File: config.mk
export PLATFORM = asap7
export DESIGN_NAME = datapath_ctrl
export DESIGN_NICKNAME = d
export VERILOG_FILES = /design/src/rtl/datapath_ctrl_pkg.sv /design/src/rtl/datapath_ctrl_timer.sv /design/src/rtl/datapath_ctrl.sv
export SDC_FILE = /design/constraint.sdc
export NUM_CORES = 1
export LEC_CHECK = 0
export ABC_CLOCK_PERIOD_IN_PS = 210
export BUFFER_PORTS_ARGS = -buffer_cell BUFx2_ASAP7_75t_R
export CAP_MARGIN = 15
export CELL_PAD_IN_SITES_DETAIL_PLACEMENT = 0
export CELL_PAD_IN_SITES_GLOBAL_PLACEMENT = 1
export CORE_MARGIN = 1.5
export CORE_UTILIZATION = 30
export CORNER = TC
export CTS_CLUSTER_SIZE = 24
export DETAILED_ROUTE_END_ITERATION = 8
export GPL_TIMING_DRIVEN = 1
export PLACE_DENSITY = 0.75
export SYNTH_ARGS = -nofsm -noshare
export SYNTH_HDL_FRONTEND = slang
export SYNTH_SLANG_ARGS = --single-unit
File: constraint.sdc
# times in ps, capacitances in fF
create_clock -name clk -period 210 [get_ports clk]
set_input_delay 10.5 -clock clk [delete_from_list [all_inputs] [get_ports clk]]
set_output_delay 10.5 -clock clk [all_outputs]
set_load 2 [all_outputs]
File: src/rtl/datapath_ctrl_pkg.sv
// ============================================================================
//  Module      : datapath_ctrl_pkg
//  Description : Shared types, opcodes and instruction field positions for
//                the datapath controller.
//  Revision    : 1.0  initial release
// ============================================================================
`default_nettype none

package datapath_ctrl_pkg;

    typedef enum logic [1:0] {
        ST_IDLE  = 2'd0,
        ST_EXEC  = 2'd1,
        ST_WRITE = 2'd2,
        ST_WAITF = 2'd3
    } state_t;

    typedef enum logic [1:0] {
        CLS_ALU      = 2'b00,
        CLS_LOAD     = 2'b01,
        CLS_WAITFLAG = 2'b10,
        CLS_NOP      = 2'b11
    } class_t;

    localparam logic [2:0] OP_ADD = 3'b000;
    localparam logic [2:0] OP_SUB = 3'b001;
    localparam logic [2:0] OP_AND = 3'b011;
    localparam logic [2:0] OP_MOV = 3'b100;

    localparam int c_instr_w  = 18;
    localparam int c_cls_hi   = 17;
    localparam int c_cls_lo   = 16;
    localparam int c_op_hi    = 15;
    localparam int c_op_lo    = 13;
    localparam int c_rsvd_bit = 12;
    localparam int c_wa_hi    = 11;
    localparam int c_wa_lo    = 8;
    localparam int c_raa_hi   = 7;
    localparam int c_raa_lo   = 4;
    localparam int c_rab_hi   = 3;
    localparam int c_rab_lo   = 0;

    function automatic logic op_is_legal(input logic [2:0] op);
        return (op == OP_ADD) || (op == OP_SUB) || (op == OP_AND) || (op == OP_MOV);
    endfunction

endpackage

`default_nettype wire

File: src/rtl/datapath_ctrl_timer.sv
// ============================================================================
//  Module      : flag_timer
//  Description : Counts cycles spent waiting for the datapath flag; expired
//                once the count reaches TIMEOUT.
//  Revision    : 1.0  initial release
// ============================================================================
`default_nettype none

module flag_timer #(
    parameter int TIMEOUT = 100
) (
    input  wire logic                           clk,
    input  wire logic                           rst,
    input  wire logic                           start,
    input  wire logic                           clear,
    output logic [$clog2(TIMEOUT+1)-1:0]        count,
    output logic                                expired
);

    localparam int                c_cw    = $clog2(TIMEOUT+1);
    localparam logic [c_cw-1:0]   c_limit = c_cw'(TIMEOUT);

    logic [c_cw-1:0] r_count;

    // Saturates at the limit so expired stays asserted until cleared.
    always_ff @(posedge clk or posedge rst) begin
        if (rst) begin
            r_count <= '0;
        end else if (clear) begin
            r_count <= '0;
        end else if (start && !expired) begin
            r_count <= r_count + 1'b1;
        end
    end

    assign count   = r_count;
    assign expired = (r_count == c_limit);

endmodule

`default_nettype wire

File: src/rtl/datapath_ctrl.sv
// ============================================================================
//  Module      : datapath_ctrl
//  Description : Instruction-driven controller producing datapath register
//                selects, opcode and write enable, with a flag-wait timeout.
//  Revision    : 1.0  initial release
// ============================================================================
`default_nettype none

module datapath_ctrl
    import datapath_ctrl_pkg::*;
#(
    parameter int TIMEOUT = 100
) (
    input  wire logic          clk,
    input  wire logic          rst,
    input  wire logic          instr_valid,
    input  wire logic [17:0]   instr,
    output logic               instr_ready,
    input  wire logic          Flag,
    output logic [2:0]         Op,
    output logic [3:0]         WA,
    output logic [3:0]         RAA,
    output logic [3:0]         RAB,
    output logic [3:0]         Sel,
    output logic               Wen,
    output logic               done,
    output logic               err
);

    localparam int c_cw = $clog2(TIMEOUT+1);

    state_t         r_state;
    state_t         w_next;
    logic           r_nop;
    logic           r_illegal;
    logic [2:0]     r_op;
    logic [3:0]     r_wa;
    logic [3:0]     r_raa;
    logic [3:0]     r_rab;
    logic [3:0]     r_sel;

    logic           w_accept;
    class_t         w_cls;
    logic [2:0]     w_op_f;
    logic [3:0]     w_wa_f;
    logic [3:0]     w_raa_f;
    logic [3:0]     w_rab_f;
    logic           w_wen;
    logic           w_done;
    logic           w_err;
    logic           w_tmr_expired;
    logic [c_cw-1:0] w_unused_tmr_count;
    logic           w_unused_rsvd;

    assign w_cls         = class_t'(instr[c_cls_hi:c_cls_lo]);
    assign w_op_f        = instr[c_op_hi:c_op_lo];
    assign w_wa_f        = instr[c_wa_hi:c_wa_lo];
    assign w_raa_f       = instr[c_raa_hi:c_raa_lo];
    assign w_rab_f       = instr[c_rab_hi:c_rab_lo];
    assign w_unused_rsvd = instr[c_rsvd_bit];

    assign instr_ready = (r_state == ST_IDLE) && !rst;
    assign w_accept    = instr_valid && instr_ready;

    always_ff @(posedge clk or posedge rst) begin
        if (rst) begin
            r_state <= ST_IDLE;
        end else begin
            r_state <= w_next;
        end
    end

    // Datapath controls only change on accept, so they hold through EXEC/WRITE and in IDLE.
    always_ff @(posedge clk or posedge rst) begin
        if (rst) begin
            r_nop     <= 1'b0;
            r_illegal <= 1'b0;
            r_op      <= 3'b000;
            r_wa      <= 4'd0;
            r_raa     <= 4'd0;
            r_rab     <= 4'd0;
            r_sel     <= 4'd0;
        end else if (w_accept) begin
            r_nop     <= (w_cls == CLS_NOP);
            r_illegal <= (w_cls == CLS_ALU) && !op_is_legal(w_op_f);
            r_sel     <= (w_cls == CLS_LOAD) ? w_raa_f : 4'd0;
            if ((w_cls == CLS_ALU) || (w_cls == CLS_LOAD)) begin
                r_op  <= (w_cls == CLS_LOAD) ? OP_MOV : w_op_f;
                r_wa  <= w_wa_f;
                r_raa <= w_raa_f;
                r_rab <= w_rab_f;
            end
        end
    end

    always_comb begin
        w_next = r_state;
        w_wen  = 1'b0;
        w_done = 1'b0;
        w_err  = 1'b0;
        case (r_state)
            ST_IDLE: begin
                if (w_accept) begin
                    w_next = (w_cls == CLS_WAITFLAG) ? ST_WAITF : ST_EXEC;
                end
            end
            ST_EXEC: begin
                if (r_nop) begin
                    w_done = 1'b1;
                    w_next = ST_IDLE;
                end else if (r_illegal) begin
                    w_err  = 1'b1;
                    w_next = ST_IDLE;
                end else begin
                    w_next = ST_WRITE;
                end
            end
            ST_WRITE: begin
                w_wen  = 1'b1;
                w_done = 1'b1;
                w_next = ST_IDLE;
            end
            ST_WAITF: begin
                // Flag takes priority over a simultaneous timeout.
                if (Flag) begin
                    w_done = 1'b1;
                    w_next = ST_IDLE;
                end else if (w_tmr_expired) begin
                    w_err  = 1'b1;
                    w_next = ST_IDLE;
                end
            end
            default: begin
                w_next = ST_IDLE;
            end
        endcase
    end

    flag_timer #(
        .TIMEOUT (TIMEOUT)
    ) u_flag_timer (
        .clk     (clk),
        .rst     (rst),
        .start   (r_state == ST_WAITF),
        .clear   (r_state != ST_WAITF),
        .count   (w_unused_tmr_count),
        .expired (w_tmr_expired)
    );

    assign Op   = r_op;
    assign WA   = r_wa;
    assign RAA  = r_raa;
    assign RAB  = r_rab;
    assign Sel  = r_sel;
    assign Wen  = w_wen;
    assign done = w_done;
    assign err  = w_err;

endmodule

`default_nettype wire
==> results of run 1 <==
kinds of logic (layout without fill, tap and decap cells):
logic type	count (synthesis)	count (layout)	synth area share, %
AND/OR/NAND/NOR	49	50	21.4
buffers and inverters	35	139	9.48
flip-flops	30	30	53.6
AO/OA/AOI/OAI	29	29	13.9
XOR/XNOR	2	2	1.51
other	1	30	0.206
worst register-to-register path, stage by stage, from the launching register on:
cell	delay, ps
DFFASRHQNx1	65
BUFx3	25
BUFx3	18
BUFx6f	17
OR3x1	32
OR2x2	27
NAND2x1	11
AND3x1	24
routing by layer:
metal	up-vias	GRT usage, %	part of all wire [%]
M7	-	0	0
M1	705	-	-
M4	21	1.97	10
M2	963	11.0	40
M6	0	0	0
M5	0	2.37	5.8
M3	93	8.55	44
area by class of cell:
class / instances / area [um2] / share of cell area [%]
tie cells: 30 / 1.31 / 3.92
inverters: 31 / 1.39 / 4.14
clock buffers: 8 / 0.816 / 2.44
well taps: 60 / 1.75 / 5.23
flip-flops and latches: 30 / 11.4 / 34.0
repair buffers: 100 / 8.41 / 25.2
multi-input cells: 81 / 8.40 / 25.1
power by group through the flow:
| stage | logic [W] | registers [W] | clock network (W) |
|---|---|---|---|
| floorplan | 0.0000941 | 0.000192 | 0 |
| global placement | 0.000143 | 0.000192 | 0 |
| detailed placement | 0.000144 | 0.000193 | 0 |
| CTS | 0.000168 | 0.000188 | 0.000124 |
| global route | 0.000182 | 0.000194 | 0.000130 |
| finish | 0.000172 | 0.000191 | 0.000122 |
worst max-delay path by stage:
stage,from,slack (ps),to
finish,u_flag_timer.count[1],-45,err
global placement,r_state[1],-11,Sel[0]
detailed placement,r_state[1],-13,Sel[3]
global route,u_flag_timer.count[1],-57,err
CTS,u_flag_timer.count[1],-54,err
floorplan,r_state[1],-19,RAA[3]
stage by stage:
step                      instance area (um2)  total power [W]
after CTS                                32.6         0.000480
final                                    33.4         0.000485
after detailed placement                 28.0         0.000337
after global placement                   28.0         0.000335
after global routing                     33.4         0.000505
after floorplan                          22.6         0.000286
repair_timing:
| action | CTS | global route |
|---|---|---|
| gates resized for setup | 14 | 16 |
| endpoints found under the setup margin | 24 | 28 |
| pin swaps | 14 | 7 |
| gates cloned | 3 | 0 |
| setup buffers | 10 | 3 |
| endpoints found under the hold margin | 27 | 0 |
| hold buffers | 28 | 0 |
registers in the layout, summed over array words and instances, names as in the netlist:
name / cells
r_illegal: 1
r_state: 2
Op: 3
RAA: 4
WA: 4
RAB: 4
Sel: 4
u_flag_timer.count: 7
r_nop: 1
cells in the final DEF, fill, tap and decap left out, types with 2 or more instances in the layout:
cell,count
AND4x2,2
NAND2x2,8
AND3x1,6
AND2x2,4
INVx1,29
BUFx3,22
OA21x2,14
XOR2x2,2
INVx2,2
OR2x2,2
BUFx6f,11
AO32x1,2
AO21x1,7
AO21x2,2
OR3x1,3
NAND2x1,10
AND4x1,7
DFFASRHQNx1,30
AOI21x1,2
OAI21x1,2
BUFx2,73
TIEHIx1,30
NOR2x1,4
==> key figures, run 1 <==
Logic synthesis
  • Yosys reg bits: 30
  • Area contributors post-synth: DFFASRHQNx1, NAND2x1, OA21x2, INVx1, AND4x1
  • Cell Area, Synth: 21.2 um2
  • Synth Flop Type: DFFASRHQNx1
  • Synth Instances: 146
  • Top post-synthesis cells by count: DFFASRHQNx1, INVx1, NAND2x1
  • Synth Area per Inst: 0.145 um2
  • Sequential area share after synthesis: 53.6%
  • Largest area contributor in the netlist: DFFASRHQNx1
  • Synthesis Warnings: 1
  • Yosys cell types: 25
  • Area fraction of the dominant cell type after synthesis: 53.6%
  • Ys async rst share: 100%

Worst setup path
  • Reg-to-Reg Start: u_flag_timer.count[1]
  • Flop-to-flop setup slack: -25 ps
  • Critical path fanouts, max: 2
  • Critical path type: register to output pin
  • WP buf/inv: 3
  • R2R depth: 7
  • Levels on crit path: 6
  • Slowest cell on the critical path: DFFASRHQNx1
  • Worst reg2reg path endpoint: u_flag_timer.count[4]
  • Crit-path cells: BUFx3 > INVx2 > OR4x1 > OR3x1 > OAI21x1 > BUFx3
  • Crit-path leading delay family: simple AND/OR/NAND/NOR gates
  • Worst path max stage delay: 63 ps
  • Crit path required time: 200 ps
  • CP Launch Type: register
  • Crit-path most repeated cell: BUFx3
  • Crit path DAT: 245 ps
  • CP endpoint kind: output pin

Timing
  • Worst Hold Margin: 3.91 ps
  • Final TNS setup: -396 ps
  • Final Hold Fails: 0
  • Final setup viols: 24
  • F_max: 3920 MHz
  • Minimum clock period: 255 ps
  • Rel. slew slack: 70.8%
  • Worst-margin pin slew: 93.3 ps
  • Period utilisation layout: 122%
  • Final WS setup: -45.2 ps
  • Slew Limit Fails: 0
  • Final clock skew: 5.19 ps
  • RSZ-0062 raised after global routing: true

Floorplanning
  • Die Y: 11.4 um
  • Die ar.: 130 um2
  • Die width: 11.4 um
  • I/O pin total: 45
  • Starting Density: 31.3%
  • Area of the core: 67.8 um2
  • Rows: 30

Global route
  • Vias in the first global route: 1,759
  • GRT overflow: 0
  • Global Route Usage Sum: 4.85%
  • Largest net degree at the start of global routing: 31
  • First-pass GRT wire length: 841 um

Drt
  • WL M2: 197 um
  • Via Count: 1,782
  • M4 WL: 50 um
  • Post-route DRC: 0
  • Drt pass-1 iters: 2
  • Final WL: 496 um
  • Vias per cell: 5.24
  • Final ANT Viol Nets: 0
  • Wire per inst: 1.46 um
  • Starting DRC count in detailed routing: 23
  • DR WL M3: 219 um

Pwr
  • P_sw: 0.000157 W
  • Combinational share of power: 35.5%
  • Clock power share: 25.1%
  • Pleak: 27.8 nW
  • PwrDens: 14,500 nW/um2
  • Peak supply drop: 3.74 mV
  • Switch share: 32.3%
  • Sequential power share: 39.4%
  • Cell internal pwr: 0.000329 W

Finish
  • Layout cell share with drive strength beyond 1: 52.1%
  • Core Util, Final: 49.3%
  • Filler cells: 381
  • Area grow syn2layout: 57.6%
  • Fin nets: 301
  • Antenna cells: 0
  • Layout Cells excl Fill: 340

Worst hold path
  • Min-delay src: instr[17]
  • Endpoint, Worst Hold: r_state[1]
  • Hold Path Cell Cnt: 3
  • Hold WC Path Type: input pin to register

Placement
  • Post-Place Worst Slack: -12.5 ps
  • HPWL Detailed: 345 um
  • IO buf count: 43
  • Cells after DPL: 288
  • Routability cong.: 0.483

Clocking
  • Clock sink count: 30
  • Clk Latency, worst-skew pair: 51 ps
  • Root buf cell: BUFx2
  • Reg clk slew, reported paths: 27 ps
  • CTS H-tree depth: 2
  • Max Root-Sink Buffers: 2
  • CTS Buf Count: 5
  • CTS tree: done

Outcome
  • Outcome: finished, violations left
  • Failing checks: negative setup slack

Flow run
  • Number of max-cap violations: 0
Note: power is estimated with default switching activity, not from simulation.
==> run 2: changes to the inputs <==
Settings changed: ABC_CLOCK_PERIOD_IN_PS 210 to 310, BUFFER_PORTS_ARGS -buffer_cell BUFx2_ASAP7_75t_R to not set, DONT_BUFFER_PORTS set to 1, PLACE_DENSITY 0.75 to 0.66, TNS_END_PERCENT set to 5.
Clock period 210 ps to 310 ps, I/O delays scaled along.
==> run 2 against run 1 <==
The run now ends clean. Sequential power is 32% lower. Count of clock-buffer cells in the layout unchanged. Wire length down 11%. Non-clock buffer count is 49 lower. Combinational power down 49%. Largest cell class unchanged. Highest routed layer unchanged.
==> key figures, run 2 (synthesis results as in run 1) <==
Outcome
  • Outcome: finished, final reports clean (was finished, violations left)

Timing
  • Period utilisation layout: 90.2%
  • Rel. slew slack: 71.2% (was 70.8%)
  • Slew Limit Fails: 0 (unchanged)
  • Final TNS setup: 0 ps (was -396 ps)
  • F_max: 3580 MHz
  • Minimum clock period: 280 ps
  • Final Hold Fails: 0 (unchanged)
  • Final setup viols: 0 (was 24)
  • Worst-margin pin slew: 92.1 ps (was 93.3 ps)
  • RSZ-0062 raised after global routing: false (was true)
  • Final clock skew: 5.02 ps (was 5.19 ps)

Worst hold path
  • Hold WC Path Type: input pin to register (unchanged)
  • Hold Path Cell Cnt: 3 (unchanged)

Drt
  • Top Metal Used: M5 (unchanged)
  • M4 WL: 51 um (was 50 um)
  • Wire per inst: 1.53 um (was 1.46 um)
  • Drt pass-1 iters: 2 (unchanged)
  • WL M2: 184 um (was 197 um)
  • Post-route DRC: 0 (unchanged)
  • Vias per cell: 5.34 (was 5.24)
  • Via Count: 1,550 (was 1,782)
  • Final WL: 443 um (was 496 um)
  • Starting DRC count in detailed routing: 27 (was 23)
  • Final ANT Viol Nets: 0 (unchanged)
  • DR WL M3: 182 um (was 219 um)

Clocking
  • Max Root-Sink Buffers: 2 (unchanged)
  • Post-CTS resize count: 0 (was 14)
  • Reg clk slew, reported paths: 30 ps (was 27 ps)
  • CTS tree: done (unchanged)
  • Root buf cell: BUFx2 (unchanged)
  • Post-CTS Setup Repair Bufs: 0 (was 10)
  • CTS H-tree depth: 2 (unchanged)
  • Clock sink count: 30 (unchanged)
  • CTS Buf Count: 5 (unchanged)
  • Clk Latency, worst-skew pair: 50 ps (was 51 ps)

Finish
  • Antenna cells: 0 (unchanged)
  • Filler cells: 361 (was 381)
  • Most common cell after layout, fill and taps aside: BUFx2 (unchanged)
  • Area grow syn2layout: 32.8% (was 57.6%)
  • Most frequent cells in the layout: BUFx2, DFFASRHQNx1, TIEHIx1, INVx1, NAND2x1 (was BUFx2, DFFASRHQNx1, TIEHIx1)
  • Layout cell share with drive strength beyond 1: 37.8% (was 52.1%)
  • Core Util, Final: 41.6% (was 49.3%)
  • Number of flip-flops in the largest register: 7 (unchanged)
  • Fin nets: 251 (was 301)

Placement
  • Routability cong.: 0.494 (was 0.483)
  • IO buf count: 0 (was 43)
  • HPWL Detailed: 314 um (was 345 um)

Pwr
  • PwrDens: 10,600 nW/um2 (was 14,500 nW/um2)
  • Cell internal pwr: 0.000202 W (was 0.000329 W)
  • Sequential power share: 42.9% (was 39.4%)
  • Combinational share of power: 29.5% (was 35.5%)
  • Peak supply drop: 2.13 mV (was 3.74 mV)
  • P_sw: 0.0000973 W (was 0.000157 W)
  • Clock power share: 27.6% (was 25.1%)
  • Switch share: 32.5% (was 32.3%)
  • Pleak: 18.5 nW (was 27.8 nW)

Floorplanning
  • Die width: 11.4 um (unchanged)
  • Die ar.: 130 um2 (unchanged)
  • Area of the core: 67.8 um2 (unchanged)
  • I/O pin total: 45 (unchanged)
  • Rows: 30 (unchanged)
  • Starting Density: 31.3% (unchanged)
  • Die Y: 11.4 um (unchanged)

Worst setup path
  • Crit-path cells: NAND2x2 > OR4x1 > BUFx3 > NAND2x1 > OA21x2 > BUFx2 (was BUFx3 > INVx2 > OR4x1 > OR3x1 > OAI21x1 > BUFx3)
  • CP endpoint kind: register (was output pin)
  • Worst path max stage delay: 88 ps (was 63 ps)
  • Critical path fanouts, max: 27 (was 2)
  • Crit-path leading delay family: flip-flops (was simple AND/OR/NAND/NOR gates)
  • Crit path DAT: 312 ps (was 245 ps)
  • WP buf/inv: 2 (was 3)
  • Levels on crit path: 6 (unchanged)
  • Slowest cell on the critical path: DFFASRHQNx1 (unchanged)
  • Crit path required time: 342 ps (was 200 ps)
  • CP Launch Type: register (unchanged)
  • R2R depth: 6 (was 7)
  • Critical path type: register to register (was register to output pin)

Flow run
  • Number of max-cap violations: 0 (unchanged)

Global route
  • Vias in the first global route: 1,466 (was 1,759)
  • GRT overflow: 0 (unchanged)
  • First-pass GRT wire length: 707 um (was 841 um)
  • Largest net degree at the start of global routing: 31 (unchanged)
  • Global Route Usage Sum: 4.18% (was 4.85%)
## run 2: routing by layer
layer / vias to the layer above / global-route usage (%)
M1: 602 / -
M2: 850 / 9.53
M3: 72 / 6.80
M4: 26 / 2.69
M5: 0 / 1.76
M6: 0 / 0
M7: - / 0
## run 2: worst paths after layout
kind                       slack (ps)     end        from
max in group asynchronous         247   Op[0]         rst
hold reg to reg                    56   Op[2]       Op[2]
min in group asynchronous          30  Sel[0]         rst
setup / recovery                   30  RAB[3]  r_state[1]
setup reg to reg                   30  RAB[3]  r_state[1]
hold / removal                      2  Sel[0]   instr[16]
## run 2: through the flow
step	area [um2]	hold slack [ps]	setup slack, ps	power, W	std cells
floorplan	22.5	25.2	77.3	0.000194	175
global placement	23.9	26.4	58.4	0.000200	234
detailed placement	23.9	26.5	58.9	0.000200	234
CTS	28.1	0.899	35.6	0.000303	289
global route	28.2	0.297	24.3	0.000311	290
finish	28.2	1.55	30.5	0.000300	290
## run 2: tightest hold or removal path, cell delays in order
cell and delay [ps]:
BUFx2 20, AND4x1 18, AO21x1 18
## run 2: layout make-up
type / instances / area, um2 / area share [%]
flip-flops and latches: 30 / 11.4 / 40.4
well taps: 60 / 1.75 / 6.21
inverters: 31 / 1.37 / 4.86
repair buffers: 51 / 3.76 / 13.3
multi-input cells: 80 / 7.80 / 27.7
tie cells: 30 / 1.31 / 4.66
clock buffers: 8 / 0.816 / 2.90
## run 2: what timing repair did
action | 4_1_cts | 5_1_grt
endpoints found under the hold margin | 53 | 1
endpoints found under the setup margin | 0 | 0
hold buffers | 47 | 1
## run 2: power groups by stage
stage	Clock (W)	Combinational (W)	Sequential (W)
2_1_floorplan	0	0.0000639	0.000130
3_3_place_gp	0	0.0000687	0.000131
3_5_place_dp	0	0.0000689	0.000131
4_1_cts	0.0000847	0.0000896	0.000129
5_1_grt	0.0000873	0.0000944	0.000130
6_report	0.0000826	0.0000885	0.000129
==> run 3: changes to the inputs <==
Settings changed: CELL_PAD_IN_SITES_DETAIL_PLACEMENT 0 to 1.
==> run 3 against run 2 <==
Total power is essentially flat. Via count grew 2.2%. Non-clock buffer count is 1 lower. Clock skew fell by 0.70 ps. Global-route usage is 0.18 points higher. Design area decreased by 0.26%. Critical path type unchanged. Critical endpoint is now RAA[0].
==> key figures, run 3 (synthesis results as in run 1) <==
Clocking
  • CTS Buf Count: 5 (unchanged)
  • Root buf cell: BUFx2 (unchanged)
  • Clk Latency, worst-skew pair: 50 ps (about the same)
  • CTS tree: done (unchanged)
  • Post-CTS Setup Repair Bufs: 0 (unchanged)
  • Max Root-Sink Buffers: 2 (unchanged)
  • Hold_buf cts: 46 (was 47)
  • CTS H-tree depth: 2 (unchanged)
  • Reg clk slew, reported paths: 29 ps (was 30 ps)
  • Post-CTS resize count: 0 (unchanged)
  • Clock sink count: 30 (unchanged)

Timing
  • Worst Hold Margin: 1.77 ps (was 1.55 ps)
  • Period utilisation layout: 91.5% (was 90.2%)
  • Final WS setup: 26.3 ps (was 30.5 ps)
  • Final Hold Fails: 0 (unchanged)
  • Worst-margin pin slew: 105 ps (was 92.1 ps)
  • Rel. slew slack: 67.1% (was 71.2%)
  • Slew Limit Fails: 0 (unchanged)
  • Final setup viols: 0 (unchanged)
  • Final TNS setup: 0 ps (unchanged)
  • F_max: 3520 MHz (was 3580 MHz)
  • Final clock skew: 4.32 ps (was 5.02 ps)
  • Minimum clock period: 284 ps (was 280 ps)
  • RSZ-0062 raised after global routing: false (unchanged)

Global route
  • GRT overflow: 0 (unchanged)
  • Global Route Usage Sum: 4.36% (was 4.18%)
  • GRT Max-Usage Layer: M2 (unchanged)
  • M3 usage: 7.65% (was 6.80%)
  • Vias in the first global route: 1,483 (was 1,466)
  • M4 GRT Util: 2.75% (was 2.69%)
  • First-pass GRT wire length: 746 um (was 707 um)
  • M2 usage: 9.59% (was 9.53%)
  • Largest net degree at the start of global routing: 31 (unchanged)

Finish
  • Final std cell area, no fill: 28.1 um2 (was 28.2 um2)
  • Number of flip-flops in the largest register: 7 (unchanged)
  • Area grow syn2layout: 32.4% (was 32.8%)
  • Most frequent cells in the layout: BUFx2, DFFASRHQNx1, TIEHIx1, INVx1, NAND2x1 (unchanged)
  • Fin nets: 250 (was 251)
  • Core Util, Final: 41.5% (was 41.6%)
  • Most common cell after layout, fill and taps aside: BUFx2 (unchanged)
  • Antenna cells: 0 (unchanged)
  • Layout cell share with drive strength beyond 1: 37.6% (was 37.8%)

Worst setup path
  • Crit-path cells: NAND2x2 > OR4x1 > BUFx3 > NAND2x1 > OA21x2 > BUFx2 (unchanged)
  • Worst path max stage delay: 88 ps (about the same)
  • Critical path type: register to register (unchanged)
  • Crit path DAT: 317 ps (was 312 ps)
  • Crit path required time: 344 ps (was 342 ps)
  • Critical path fanouts, max: 27 (unchanged)
  • CP endpoint kind: register (unchanged)
  • CP Launch Type: register (unchanged)
  • Slowest cell on the critical path: DFFASRHQNx1 (unchanged)

Placement
  • Placed cell areas: 23.9 um2 (unchanged)
  • Post-Place Worst Slack: 57.4 ps (was 58.9 ps)
  • HPWL Detailed: 325 um (was 314 um)
  • IO buf count: 0 (unchanged)
  • Routability cong.: 0.494 (unchanged)

Floorplanning
  • I/O pin total: 45 (unchanged)
  • Rows: 30 (unchanged)
  • Starting Density: 31.3% (unchanged)
  • Die width: 11.4 um (unchanged)
  • Area of the core: 67.8 um2 (unchanged)
  • Die ar.: 130 um2 (unchanged)
  • Die Y: 11.4 um (unchanged)

Drt
  • Wire per inst: 1.61 um (was 1.53 um)
  • Via Count: 1,584 (was 1,550)
  • Post-route DRC: 0 (unchanged)
  • Final ANT Viol Nets: 0 (unchanged)
  • Vias per cell: 5.48 (was 5.34)
  • Final WL: 466 um (was 443 um)
  • Starting DRC count in detailed routing: 54 (was 27)
  • Drt pass-1 iters: 2 (unchanged)

Pwr
  • PwrDens: 10,700 nW/um2 (was 10,600 nW/um2)
  • Peak supply drop: 1.86 mV (was 2.13 mV)
  • Pleak: 18.5 nW (about the same)

Outcome
  • Outcome: finished, final reports clean (unchanged)

Flow run
  • Number of max-cap violations: 0 (unchanged)

Worst hold path
  • Hold WC Path Type: input pin to register (unchanged)
-- run 3: changes by cell type in the layout (fill, tap and decap cells not counted), sizes merged --
cell | previous run | this run
BUF | 59 | 58
-- run 3: stage by stage --
step / std cells / power, W
floorplan: 175 / 0.000194
global placement: 234 / 0.000200
detailed placement: 234 / 0.000201
CTS: 288 / 0.000303
global route: 289 / 0.000312
finish: 289 / 0.000300
-- run 3: final cells by class --
cell class / instances / area, um2
sequential: 30 / 11.4
tie: 30 / 1.31
inverter: 31 / 1.37
multi-input combinational: 80 / 7.80
fill: 436 / 39.7
tap: 60 / 1.75
timing repair buffer: 50 / 3.69
clock buffer: 8 / 0.816
-- run 3: power by group --
part	internal [W]	total, W	switching [W]
clock	0.0000437	0.0000823	0.0000387
combinational	0.0000438	0.0000887	0.0000448
sequential	0.000115	0.000129	0.0000141
-- run 3: worst max-delay path: cells and delay by family, from the launching register on --
family                 cells  cell delay [ps]
AO/OA/AOI/OAI              1               25
buffers and inverters      2               55
flip-flops                 1               88
AND/OR/NAND/NOR            3               83
-- run 3: final timing paths --
kind / end / cells past startpoint / slack (ps) / start
max in group asynchronous: r_illegal / 4 / 262 / rst
max: RAA[0] / 6 / 26 / r_state[1]
max reg2reg: RAA[0] / 6 / 26 / r_state[1]
min in group asynchronous: Sel[3] / 4 / 9 / rst
min reg2reg: Op[2] / 1 / 58 / Op[2]
min: r_nop / 3 / 2 / rst
-- run 3: routing by layer --
metal | wire length, um | part of all wire [%] | up-vias
M3 | 201 | 43 | 74
M6 | 0 | 0 | 0
M7 | 0 | 0 | -
M2 | 192 | 41 | 885
M4 | 48 | 10 | 25
M5 | 25 | 5.4 | 0
M1 | - | - | 600
